$ cat src/rtl/urv_loader_pkg.sv
// Shared definitions for the IRAM host loader: command/response codes,
// FSM state encoding and the RAM word-address helper.
package urv_loader_pkg;

  localparam logic [7:0] CMD_WRITE = 8'h01;
  localparam logic [7:0] CMD_READ  = 8'h02;
  localparam logic [7:0] CMD_RUN   = 8'h03;
  localparam logic [7:0] CMD_HALT  = 8'h04;

  localparam logic [7:0] RSP_ACK   = 8'h06;
  localparam logic [7:0] RSP_NAK   = 8'h15;

  typedef enum logic [3:0] {
    ST_IDLE      = 4'd0,
    ST_ADDR      = 4'd1,
    ST_DATA      = 4'd2,
    ST_WR        = 4'd3,
    ST_RD_ISSUE  = 4'd4,
    ST_RD_WAIT   = 4'd5,
    ST_VRD_ISSUE = 4'd6,
    ST_VRD_WAIT  = 4'd7,
    ST_TX        = 4'd8
  } state_e;

  // Byte address folded into the RAM (power-of-two size) and forced word-aligned.
  function automatic logic [31:0] word_addr(input logic [31:0] addr, input logic [31:0] size);
    return addr & (size - 32'd1) & ~32'h0000_0003;
  endfunction

endpackage

$ cat src/rtl/urv_iram_loader_if.sv
// Host byte link, IRAM port-b and core-reset signals of the loader,
// bundled with a loader-side (master) and environment-side (slave) view.
interface urv_iram_loader_if;

  logic [7:0]  rx_data_i;
  logic        rx_valid_i;
  logic        rx_ready_o;
  logic [7:0]  tx_data_o;
  logic        tx_valid_o;
  logic        tx_ready_i;
  logic        enb_o;
  logic        web_o;
  logic [31:0] ab_o;
  logic [3:0]  bweb_o;
  logic [31:0] db_o;
  logic [31:0] qb_i;
  logic        cpu_rst_o;

  modport master (
    input  rx_data_i, rx_valid_i, tx_ready_i, qb_i,
    output rx_ready_o, tx_data_o, tx_valid_o, enb_o, web_o, ab_o, bweb_o, db_o, cpu_rst_o
  );

  modport slave (
    output rx_data_i, rx_valid_i, tx_ready_i, qb_i,
    input  rx_ready_o, tx_data_o, tx_valid_o, enb_o, web_o, ab_o, bweb_o, db_o, cpu_rst_o
  );

endinterface

$ cat src/rtl/urv_iram_loader.sv
// Framed host-command loader for IRAM port b; holds the core in reset until RUN.
// Define URV_IRAM_LOADER_VERIFY_EN to read back every write and answer ACK/NAK.
module urv_iram_loader
  import urv_loader_pkg::*;
#(
  parameter int unsigned g_size           = 65536,
  parameter int unsigned g_timeout_cycles = 1000000
) (
  input  logic              clk_i,
  input  logic              rst_i,
  urv_iram_loader_if.master bus
);

  localparam int unsigned      TO_W    = $clog2(g_timeout_cycles + 1);
  localparam logic [TO_W-1:0]  TO_LAST = TO_W'(g_timeout_cycles - 1);
  localparam logic [31:0]      SIZE    = 32'(g_size);

  state_e          state_q,   state_d;
  logic [1:0]      cnt_q,     cnt_d;
  logic [7:0]      cmd_q,     cmd_d;
  logic [31:0]     addr_q,    addr_d;
  logic [31:0]     data_q,    data_d;
  logic [31:0]     rsp_q,     rsp_d;
  logic [1:0]      tx_left_q, tx_left_d;
  logic [TO_W-1:0] timeout_q, timeout_d;

  logic            rx_ready_q, rx_ready_d;
  logic            tx_valid_q, tx_valid_d;
  logic [7:0]      tx_data_q,  tx_data_d;
  logic            enb_q,      enb_d;
  logic            web_q,      web_d;
  logic [3:0]      bweb_q,     bweb_d;
  logic [31:0]     ab_q,       ab_d;
  logic [31:0]     db_q,       db_d;
  logic            cpu_rst_q,  cpu_rst_d;

  logic            rx_acc;
  logic            tx_acc;
  logic [31:0]     addr_shift;
  logic [31:0]     data_shift;

  assign rx_acc     = bus.rx_valid_i & rx_ready_q;
  assign tx_acc     = tx_valid_q & bus.tx_ready_i;
  assign addr_shift = {addr_q[23:0], bus.rx_data_i};
  assign data_shift = {data_q[23:0], bus.rx_data_i};

  // Next-state and next-output logic; RAM strobes default low so they last one cycle.
  always_comb begin
    state_d   = state_q;
    cnt_d     = cnt_q;
    cmd_d     = cmd_q;
    addr_d    = addr_q;
    data_d    = data_q;
    rsp_d     = rsp_q;
    tx_left_d = tx_left_q;
    timeout_d = timeout_q;
    tx_valid_d = tx_valid_q;
    tx_data_d  = tx_data_q;
    enb_d      = 1'b0;
    web_d      = 1'b0;
    bweb_d     = 4'h0;
    ab_d       = ab_q;
    db_d       = db_q;
    cpu_rst_d  = cpu_rst_q;

    case (state_q)
      ST_IDLE: begin
        timeout_d = '0;
        if (rx_acc) begin
          cnt_d = 2'd0;
          cmd_d = bus.rx_data_i;
          case (bus.rx_data_i)
            CMD_WRITE, CMD_READ: state_d = ST_ADDR;
            CMD_RUN:             cpu_rst_d = 1'b0;
            CMD_HALT:            cpu_rst_d = 1'b1;
            default: begin
              rsp_d      = {RSP_NAK, 24'h00_0000};
              tx_data_d  = RSP_NAK;
              tx_valid_d = 1'b1;
              tx_left_d  = 2'd0;
              state_d    = ST_TX;
            end
          endcase
        end else begin
          state_d = ST_IDLE;
        end
      end

      ST_ADDR: begin
        if (rx_acc) begin
          timeout_d = '0;
          addr_d    = addr_shift;
          cnt_d     = cnt_q + 2'd1;
          if (cnt_q == 2'd3) begin
            if (cmd_q == CMD_WRITE) begin
              state_d = ST_DATA;
            end else begin
              state_d = ST_RD_ISSUE;
              enb_d   = 1'b1;
              ab_d    = word_addr(addr_shift, SIZE);
            end
          end else begin
            state_d = ST_ADDR;
          end
        end else if (timeout_q == TO_LAST) begin
          timeout_d = '0;
          state_d   = ST_IDLE;
        end else begin
          timeout_d = timeout_q + TO_W'(1);
        end
      end

      ST_DATA: begin
        if (rx_acc) begin
          timeout_d = '0;
          data_d    = data_shift;
          cnt_d     = cnt_q + 2'd1;
          if (cnt_q == 2'd3) begin
            state_d = ST_WR;
            enb_d   = 1'b1;
            web_d   = 1'b1;
            bweb_d  = 4'hF;
            ab_d    = word_addr(addr_q, SIZE);
            db_d    = data_shift;
          end else begin
            state_d = ST_DATA;
          end
        end else if (timeout_q == TO_LAST) begin
          timeout_d = '0;
          state_d   = ST_IDLE;
        end else begin
          timeout_d = timeout_q + TO_W'(1);
        end
      end

`ifdef URV_IRAM_LOADER_VERIFY_EN
      ST_WR: begin
        state_d = ST_VRD_ISSUE;
        enb_d   = 1'b1;
      end

      ST_VRD_ISSUE: state_d = ST_VRD_WAIT;

      ST_VRD_WAIT: begin
        if (bus.qb_i == db_q) begin
          rsp_d     = {RSP_ACK, 24'h00_0000};
          tx_data_d = RSP_ACK;
        end else begin
          rsp_d     = {RSP_NAK, 24'h00_0000};
          tx_data_d = RSP_NAK;
        end
        tx_valid_d = 1'b1;
        tx_left_d  = 2'd0;
        state_d    = ST_TX;
      end
`else
      ST_WR: state_d = ST_IDLE;
`endif

      ST_RD_ISSUE: state_d = ST_RD_WAIT;

      ST_RD_WAIT: begin
        rsp_d      = bus.qb_i;
        tx_data_d  = bus.qb_i[31:24];
        tx_valid_d = 1'b1;
        tx_left_d  = 2'd3;
        state_d    = ST_TX;
      end

      // Response register shifts left so the next byte is always in [31:24].
      ST_TX: begin
        if (tx_acc) begin
          if (tx_left_q == 2'd0) begin
            tx_valid_d = 1'b0;
            state_d    = ST_IDLE;
          end else begin
            rsp_d     = {rsp_q[23:0], 8'h00};
            tx_data_d = rsp_q[23:16];
            tx_left_d = tx_left_q - 2'd1;
          end
        end else begin
          state_d = ST_TX;
        end
      end

      default: state_d = ST_IDLE;
    endcase

    rx_ready_d = (state_d == ST_IDLE) || (state_d == ST_ADDR) || (state_d == ST_DATA);
  end

  // State and registered-output update with synchronous reset.
  always_ff @(posedge clk_i) begin
    if (rst_i) begin
      state_q    <= ST_IDLE;
      cnt_q      <= 2'd0;
      cmd_q      <= 8'h00;
      addr_q     <= 32'h0000_0000;
      data_q     <= 32'h0000_0000;
      rsp_q      <= 32'h0000_0000;
      tx_left_q  <= 2'd0;
      timeout_q  <= '0;
      rx_ready_q <= 1'b0;
      tx_valid_q <= 1'b0;
      tx_data_q  <= 8'h00;
      enb_q      <= 1'b0;
      web_q      <= 1'b0;
      bweb_q     <= 4'h0;
      ab_q       <= 32'h0000_0000;
      db_q       <= 32'h0000_0000;
      cpu_rst_q  <= 1'b1;
    end else begin
      state_q    <= state_d;
      cnt_q      <= cnt_d;
      cmd_q      <= cmd_d;
      addr_q     <= addr_d;
      data_q     <= data_d;
      rsp_q      <= rsp_d;
      tx_left_q  <= tx_left_d;
      timeout_q  <= timeout_d;
      rx_ready_q <= rx_ready_d;
      tx_valid_q <= tx_valid_d;
      tx_data_q  <= tx_data_d;
      enb_q      <= enb_d;
      web_q      <= web_d;
      bweb_q     <= bweb_d;
      ab_q       <= ab_d;
      db_q       <= db_d;
      cpu_rst_q  <= cpu_rst_d;
    end
  end

  assign bus.rx_ready_o = rx_ready_q;
  assign bus.tx_valid_o = tx_valid_q;
  assign bus.tx_data_o  = tx_data_q;
  assign bus.enb_o      = enb_q;
  assign bus.web_o      = web_q;
  assign bus.bweb_o     = bweb_q;
  assign bus.ab_o       = ab_q;
  assign bus.db_o       = db_q;
  assign bus.cpu_rst_o  = cpu_rst_q;

endmodule

$ cat src/flat_wrapper.sv
// flat-port wrapper written by rule: the top's interface ports become plain ports
module urv_iram_loader_flat import urv_loader_pkg::*;
#(
  parameter int unsigned g_size           = 65536,
  parameter int unsigned g_timeout_cycles = 1000000
)
  (clk_i, rst_i, bus_rx_data_i, bus_rx_valid_i, bus_tx_ready_i, bus_qb_i, bus_rx_ready_o, bus_tx_data_o, bus_tx_valid_o, bus_enb_o, bus_web_o, bus_ab_o, bus_bweb_o, bus_db_o, bus_cpu_rst_o);
  urv_iram_loader_if bus_i ();
  input  logic clk_i;
  input  logic rst_i;
  input wire logic [$bits(bus_i.rx_data_i)-1:0] bus_rx_data_i;
  input wire logic [$bits(bus_i.rx_valid_i)-1:0] bus_rx_valid_i;
  input wire logic [$bits(bus_i.tx_ready_i)-1:0] bus_tx_ready_i;
  input wire logic [$bits(bus_i.qb_i)-1:0] bus_qb_i;
  output wire logic [$bits(bus_i.rx_ready_o)-1:0] bus_rx_ready_o;
  output wire logic [$bits(bus_i.tx_data_o)-1:0] bus_tx_data_o;
  output wire logic [$bits(bus_i.tx_valid_o)-1:0] bus_tx_valid_o;
  output wire logic [$bits(bus_i.enb_o)-1:0] bus_enb_o;
  output wire logic [$bits(bus_i.web_o)-1:0] bus_web_o;
  output wire logic [$bits(bus_i.ab_o)-1:0] bus_ab_o;
  output wire logic [$bits(bus_i.bweb_o)-1:0] bus_bweb_o;
  output wire logic [$bits(bus_i.db_o)-1:0] bus_db_o;
  output wire logic [$bits(bus_i.cpu_rst_o)-1:0] bus_cpu_rst_o;
  assign bus_i.rx_data_i = bus_rx_data_i;
  assign bus_i.rx_valid_i = bus_rx_valid_i;
  assign bus_i.tx_ready_i = bus_tx_ready_i;
  assign bus_i.qb_i = bus_qb_i;
  assign bus_rx_ready_o = bus_i.rx_ready_o;
  assign bus_tx_data_o = bus_i.tx_data_o;
  assign bus_tx_valid_o = bus_i.tx_valid_o;
  assign bus_enb_o = bus_i.enb_o;
  assign bus_web_o = bus_i.web_o;
  assign bus_ab_o = bus_i.ab_o;
  assign bus_bweb_o = bus_i.bweb_o;
  assign bus_db_o = bus_i.db_o;
  assign bus_cpu_rst_o = bus_i.cpu_rst_o;
  urv_iram_loader #(.g_size(g_size), .g_timeout_cycles(g_timeout_cycles)) u_core (.clk_i(clk_i), .rst_i(rst_i), .bus(bus_i));
endmodule
$ cat config.mk
export PLATFORM = asap7
export DESIGN_NAME = urv_iram_loader_flat
export DESIGN_NICKNAME = d
export VERILOG_FILES = /design/src/rtl/urv_loader_pkg.sv /design/src/rtl/urv_iram_loader_if.sv /design/src/rtl/urv_iram_loader.sv /design/src/flat_wrapper.sv
export SDC_FILE = /design/constraint.sdc
export NUM_CORES = 1
export LEC_CHECK = 0
export ABC_CLOCK_PERIOD_IN_PS = 270
export BUFFER_PORTS_ARGS = -buffer_cell BUFx2_ASAP7_75t_R
export CAP_MARGIN = 40
export CORE_MARGIN = 1
export CORE_UTILIZATION = 48
export CORNER = BC
export CTS_CLUSTER_SIZE = 24
export DETAILED_ROUTE_END_ITERATION = 8
export PLACE_DENSITY = 0.76
export SYNTH_ARGS = -nofsm -noshare
export SYNTH_HDL_FRONTEND = slang
export SYNTH_SLANG_ARGS = --single-unit
$ cat constraint.sdc
# times in ps, capacitances in fF
create_clock -name clk_i -period 270 [get_ports clk_i]
set_clock_uncertainty 5 [all_clocks]
set_input_delay 54 -clock clk_i [delete_from_list [all_inputs] [get_ports clk_i]]
set_output_delay 54 -clock clk_i [all_outputs]
set_load 1 [all_outputs]
==> metrics.txt, run 1 <==
top_reg_cell synth DFFHQNx1; status finished clean; max frequency 4060 MHz; Starting Density between 40% and 50%; final-report hold violation count 0; final setup vio count 0; Starting DRT DRC Count 261; crit path DAT ~300 ps; die area approximately 290 um2; Seq/Total Area, Yosys approximately 43%; vias in the first global route slightly below 7000; flops & latches, synth 160; Leak Pwr a little over 80 nW; R2R depth 6; buffers and inverters on the worst path 1; cell taking the most area after synthesis DFFHQNx1; Final WS setup between 20 and 25 ps; CTS tree done; critical path peak fanout 25; DR DRC count 0; normalized max-slew margin between 60% and 70%; diode count 0; hold path startpoint bus_qb_i[1]; CTS Buf Count 17; RR Startpoint u_core.state_q[0]; slowest cell delay on critical path between 60 and 70 ps; number of routed nets with antenna violations 0; Fill cells 1146; Clock transition at path regs about 15 ps; drt total wl between 2 and 2.5 mm; Pwr Density approximately 17000 nW/um2; Crit. End Element flop; Slew Limit Fails 0; pre-CTS WS roughly 21 ps; Port Buffer Count around 110; HP Class input port to flop; root buffer cell BUFx4; largest net degree at the start of global routing between 40 and 50; Setup Buffers After CTS 0; post-CTS sizing 0; Worst EP required between 300 and 400 ps; WHS Endpoint u_core.rsp_q[1]; Tcrit/Tclk final between 90% and 100%; cell depth of the worst hold path 3; CTS sink cnt 160; RSZ-0062 raised after global routing no; internal reg-to-reg setup slack ~24 ps; Slew @ Worst Pin roughly 110 ps; DRT Pass-1 Iters 4; Longest Clk Path Bufs 2; CORE AREA 222 um2; vias per std cell 7.10; Synth top area share 43.0%; ordered list of cells on the worst path NAND2x2, OR4x1, AO33x2, BUFx3, OR3x1, OA211x2; slowest CP cell DFFHQNx1; CP top delay family simple AND/OR/NAND/NOR gates; Synth area leaders DFFHQNx1 (43%), OA211x2 (12%), NAND2x1 (7.2%), BUFx2 (5.3%), INVx1 (4.9%); Ports ~130; WL per Instance ~1.9 um; CP startpoint kind flop; Yosys warnings 1; Die H approximately 17 um; cts hold-fix bufs 0; number of H-tree branching levels 4; type of the worst setup path flop to flop; # rows between 50 and 60; Via Count between 7000 and 8000; RR Endpoint u_core.bus.tx_data_o[1]; Max-cap violations 0; Post-Synthesis Cells about 840; Layout area overhead 13.9%; share of post-route cells with drive strength above 1 between 30% and 40%; Detailed Place HPWL 1.40 mm; Syn Area/Cell approximately 0.13 um2; Final Net Count between 900 and 1000; commonest non-fill, non-tap cells in the layout DFFHQNx1 (160), INVx1 (120), OA211x2 (109); overall die width roughly 17 um; setup TNS 0 ps; worst vdd ir between 0.005 and 0.006 V; Synth Cell Area about 110 um2; GRT Overall Usage approximately 8.6%; most common cell after layout, fill and taps aside DFFHQNx1; post-synthesis cell type count 34; Congestion Overflow GR 0; final RePlAce weighted congestion 0.543; min Tclk post-route between 200 and 250 ps; asr flop ratio synth 0%; clock latency at the later pin of the worst-skew pair about 63 ps; first-pass GRT wire length approximately 3.3 mm
==> state kept, by name, summed over array words and instances (netlist names), 2 cells and up <==
| signal | count |
|---|---|
| u_core.bus.ab_o | 14 |
| u_core.addr_q | 16 |
| u_core.bus.db_o | 32 |
| u_core.bus.tx_data_o | 8 |
| u_core.rsp_q | 24 |
| u_core.data_q | 24 |
| u_core.cmd_q | 8 |
| u_core.state_q | 4 |
| u_core.tx_left_q | 2 |
| u_core.timeout_q | 20 |
| u_core.cnt_q | 2 |
==> Yosys cell counts, types with 13 or more instances <==
| library cell | n |
|---|---|
| OA211x2 | 109 |
| OR4x1 | 14 |
| BUFx2 | 79 |
| AO221x1 | 14 |
| OR3x1 | 49 |
| OA21x2 | 24 |
| NAND2x1 | 89 |
| INVx1 | 121 |
| AO22x1 | 22 |
| AOI21x1 | 16 |
| DFFHQNx1 | 160 |
| NOR2x1 | 18 |
| AND2x2 | 35 |
| AO21x1 | 13 |
| AND3x1 | 16 |
==> per-layer routing <==
| metal | wire length (um) | up-vias | global-route usage (%) | part of all wire (%) |
|---|---|---|---|---|
| M3 | 946 | 438 | 16.2 | 47 |
| M5 | 49 | 0 | 2.01 | 2.4 |
| M7 | 0 | - | 0 | 0 |
| M1 | - | 3015 | - | - |
| M6 | 0 | 0 | 0 | 0 |
| M4 | 229 | 64 | 3.26 | 11 |
| M2 | 806 | 3945 | 20.7 | 40 |
==> layout make-up <==
cell class	count	area, um2	share of cell area, %
multi-input combinational	474	49.7	40.2
sequential	160	46.7	37.7
timing repair buffer	136	10.6	8.56
inverter	121	5.31	4.29
clock buffer	20	4.68	3.79
tap	110	3.21	2.59
clock inverter	12	2.70	2.18
tie	18	0.787	0.637
==> kinds of logic after synthesis <==
kind of cell | synth area share (%)
and+or+nand+nor | 20.9
AOI/OAI and AO/OA | 23.3
buffers and inverters | 11.2
DFF | 43.0
xor gates and xnor gates | 1.63
other | 0.0403
==> power by group <==
part | total [W] | leakage [nW] | switching (W) | internal (W)
clock network | 0.000968 | 5.86 | 0.000425 | 0.000543
logic | 0.000192 | 49.8 | 0.000100 | 0.0000916
registers | 0.000949 | 26.3 | 0.0000132 | 0.000935
==> worst max path at each step <==
stage                              endpoint  slack, ps         startpoint  cells past startpoint
detailed placement          u_core.rsp_q[0]         21   bus_rx_data_i[7]                      7
finish              u_core.bus.tx_data_o[1]         24  u_core.state_q[0]                      6
global placement            u_core.rsp_q[1]         21   bus_rx_data_i[7]                      7
global route               u_core.rsp_q[10]         21  u_core.state_q[0]                      6
CTS                   u_core.bus.tx_valid_o         30  u_core.state_q[0]                      6
floorplan           u_core.bus.tx_data_o[1]         37  u_core.state_q[0]                      8
==> through the flow <==
| step | cells | total power (W) | utilization, % | hold slack (ps) | area, um2 |
|---|---|---|---|---|---|
| floorplan | 859 | 0.00114 | - | 38.7 | 109 |
| global placement | 1019 | 0.00117 | 52.3 | 39.8 | 116 |
| detailed placement | 1019 | 0.00117 | 52.3 | 39.7 | 116 |
| CTS | 1051 | 0.00211 | 55.6 | 10.9 | 124 |
| global route | 1051 | 0.00215 | 55.6 | 8.63 | 124 |
| finish | 1051 | 0.00211 | 55.6 | 12.0 | 124 |
==> worst register-to-register path, stage delays in order (launching register included) <==
cell      delay [ps]
DFFHQNx1          66
NAND2x2           19
OR4x1             31
AO33x2            34
BUFx3             28
OR3x1             35
OA211x2           25
Note: power is estimated with default switching activity, not from simulation.
==> run 2, diff against run 1 <==
--- a/config.mk
+++ b/config.mk
@@ -11,6 +11,7 @@
 export CORE_MARGIN = 1
 export CORE_UTILIZATION = 48
 export CORNER = BC
+export CTS_BUF_LIST = BUFx4_ASAP7_75t_R
 export CTS_CLUSTER_SIZE = 24
 export DETAILED_ROUTE_END_ITERATION = 8
 export PLACE_DENSITY = 0.76
==> run 2 against run 1 <==
  * Final cell count did not move
  * Count of clock-buffer cells in the layout is 3 lower
  * Global-route usage is essentially flat
  * Flip-flop and latch count did not move
  * Non-clock buffer count stayed put
  * Highest routed layer unchanged
  * Largest power group is now sequential cells
==> metrics.txt, run 2 (synthesis gave the netlist of run 1 again) <==
status finished clean; clock latency at the later pin of the worst-skew pair 58 ps; Layout area overhead 11.5%; diode count 0; most common cell after layout, fill and taps aside DFFHQNx1; cts hold-fix bufs 0; DR DRC count 0; CP startpoint kind flop; Util after Layout a little over half; Leak Pwr around 79 nW; CTS tree done; share of post-route cells with drive strength above 1 a little under two fifths; CORE AREA between 200 and 250 um2; root buffer cell BUFx4; final-report hold violation count 0; CTS sink cnt 160; Setup Buffers After CTS 0; setup TNS 0 ps; vias per std cell 7.14; RSZ-0062 raised after global routing no; max frequency just over 4000 MHz; Min Hold Slack around 17 ps; Final Net Count 972; Port Buffer Count around 110; crit path DAT between 200 and 300 ps; GRT Overall Usage between 8 and 9%; Pwr Density between 10000 and 15000 nW/um2; die area between 200 and 300 um2; vias in the first global route between 6000 and 7000; normalized max-slew margin roughly two thirds; HP Class input port to flop; min Tclk post-route 244 ps; Congestion Overflow GR 0; Power Total 0.00174 W; Via Count around 7500; Fill cells between 1000 and 1500; DRT Pass-1 Iters 4; post-CTS sizing 0; Die H between 15 and 20 um; Slew Limit Fails 0; first-pass GRT wire length ~3.2 mm; Ports around 130; type of the worst setup path flop to flop; Starting Density between 40% and 50%; # rows 55; final setup vio count 0; Slew @ Worst Pin roughly 100 ps; largest net degree at the start of global routing 45; Register Area about 47 um2; M4 wire len 226 um; overall die width 17.0 um; Max-cap violations 0; WL per Instance approximately 1.9 um; CTS Buf Count 17; number of H-tree branching levels 4; Worst EP required approximately 320 ps; DRT M2 WL ~800 um; drt total wl 2.02 mm; max reg flops 32; critical path peak fanout 25; DR WL M3 around 930 um; Clock transition at path regs roughly 22 ps; number of routed nets with antenna violations 0; Crit. End Element flop; area of the multi-input gates 49.7 um2; Detailed Place HPWL 1.40 mm; Tcrit/Tclk final approximately nine tenths; Longest Clk Path Bufs 2; commonest non-fill, non-tap cells in the layout DFFHQNx1 (160), INVx1 (120), OA211x2 (109); Starting DRT DRC Count roughly 220; Design Area, Final approximately 120 um2; final RePlAce weighted congestion 0.543; placed cell area 116 um2; worst vdd ir 0.00437 V
run 2: cell types whose count changed in the layout (fill, tap and decap cells not counted):
cell    previous run  this run
BUFx24             3         0
INVx4              0         3
BUFx4              1        17
BUFx10            16         0
run 2: power by group:
group,switching [W],leakage [nW],internal [W],total (W)
Sequential,0.0000132,26.3,0.000928,0.000942
Combinational,0.0000997,49.8,0.0000916,0.000191
Clock,0.000402,2.78,0.000206,0.000608
Total,0.000514,78.9,0.00123,0.00174
run 2: stage by stage:
step	worst slack, ps	std cells
after floorplan	36.7	859
after global placement	21.3	1019
after detailed placement	21.2	1019
after CTS	29.7	1051
after global routing	21.6	1051
final	26.5	1051
run 2: cell type report:
type                            count  share of cell area, %
Clock buffer                       17                   1.43
Clock inverter                     15                   2.45
Inverter                          121                   4.39
Multi-Input combinational cell    474                   41.1
Sequential cell                   160                   38.6
Tap cell                          110                   2.65
Tie cell                           18                  0.651
Timing Repair Buffer              136                   8.75
run 2: path summary, 6_finish.rpt:
check                                         from               endpoint  slack [ps]  cells past startpoint
worst min register to register  u_core.bus.ab_o[4]     u_core.bus.ab_o[4]          40                      2
worst max register to register   u_core.state_q[0]  u_core.bus.tx_valid_o          26                      6
worst max-delay path             u_core.state_q[0]  u_core.bus.tx_valid_o          26                      6
worst min-delay path              bus_rx_data_i[7]     u_core.bus.db_o[7]          17                      2
run 2: worst max-delay path, stage by stage (launching register included):
cell and delay, ps:
DFFHQNx1 69, NAND2x2 19, OR4x1 31, AO33x2 34, BUFx3 29, OR4x1 30, AO32x1 21
run 2: metal layers:
metal	vias to the layer above	share of wire, %	global-route usage (%)
M1	3015	-	-
M2	4002	40	20.6
M3	424	46	15.9
M4	67	11	3.25
M5	0	2.8	2.44
M6	0	0	0
M7	-	0	0
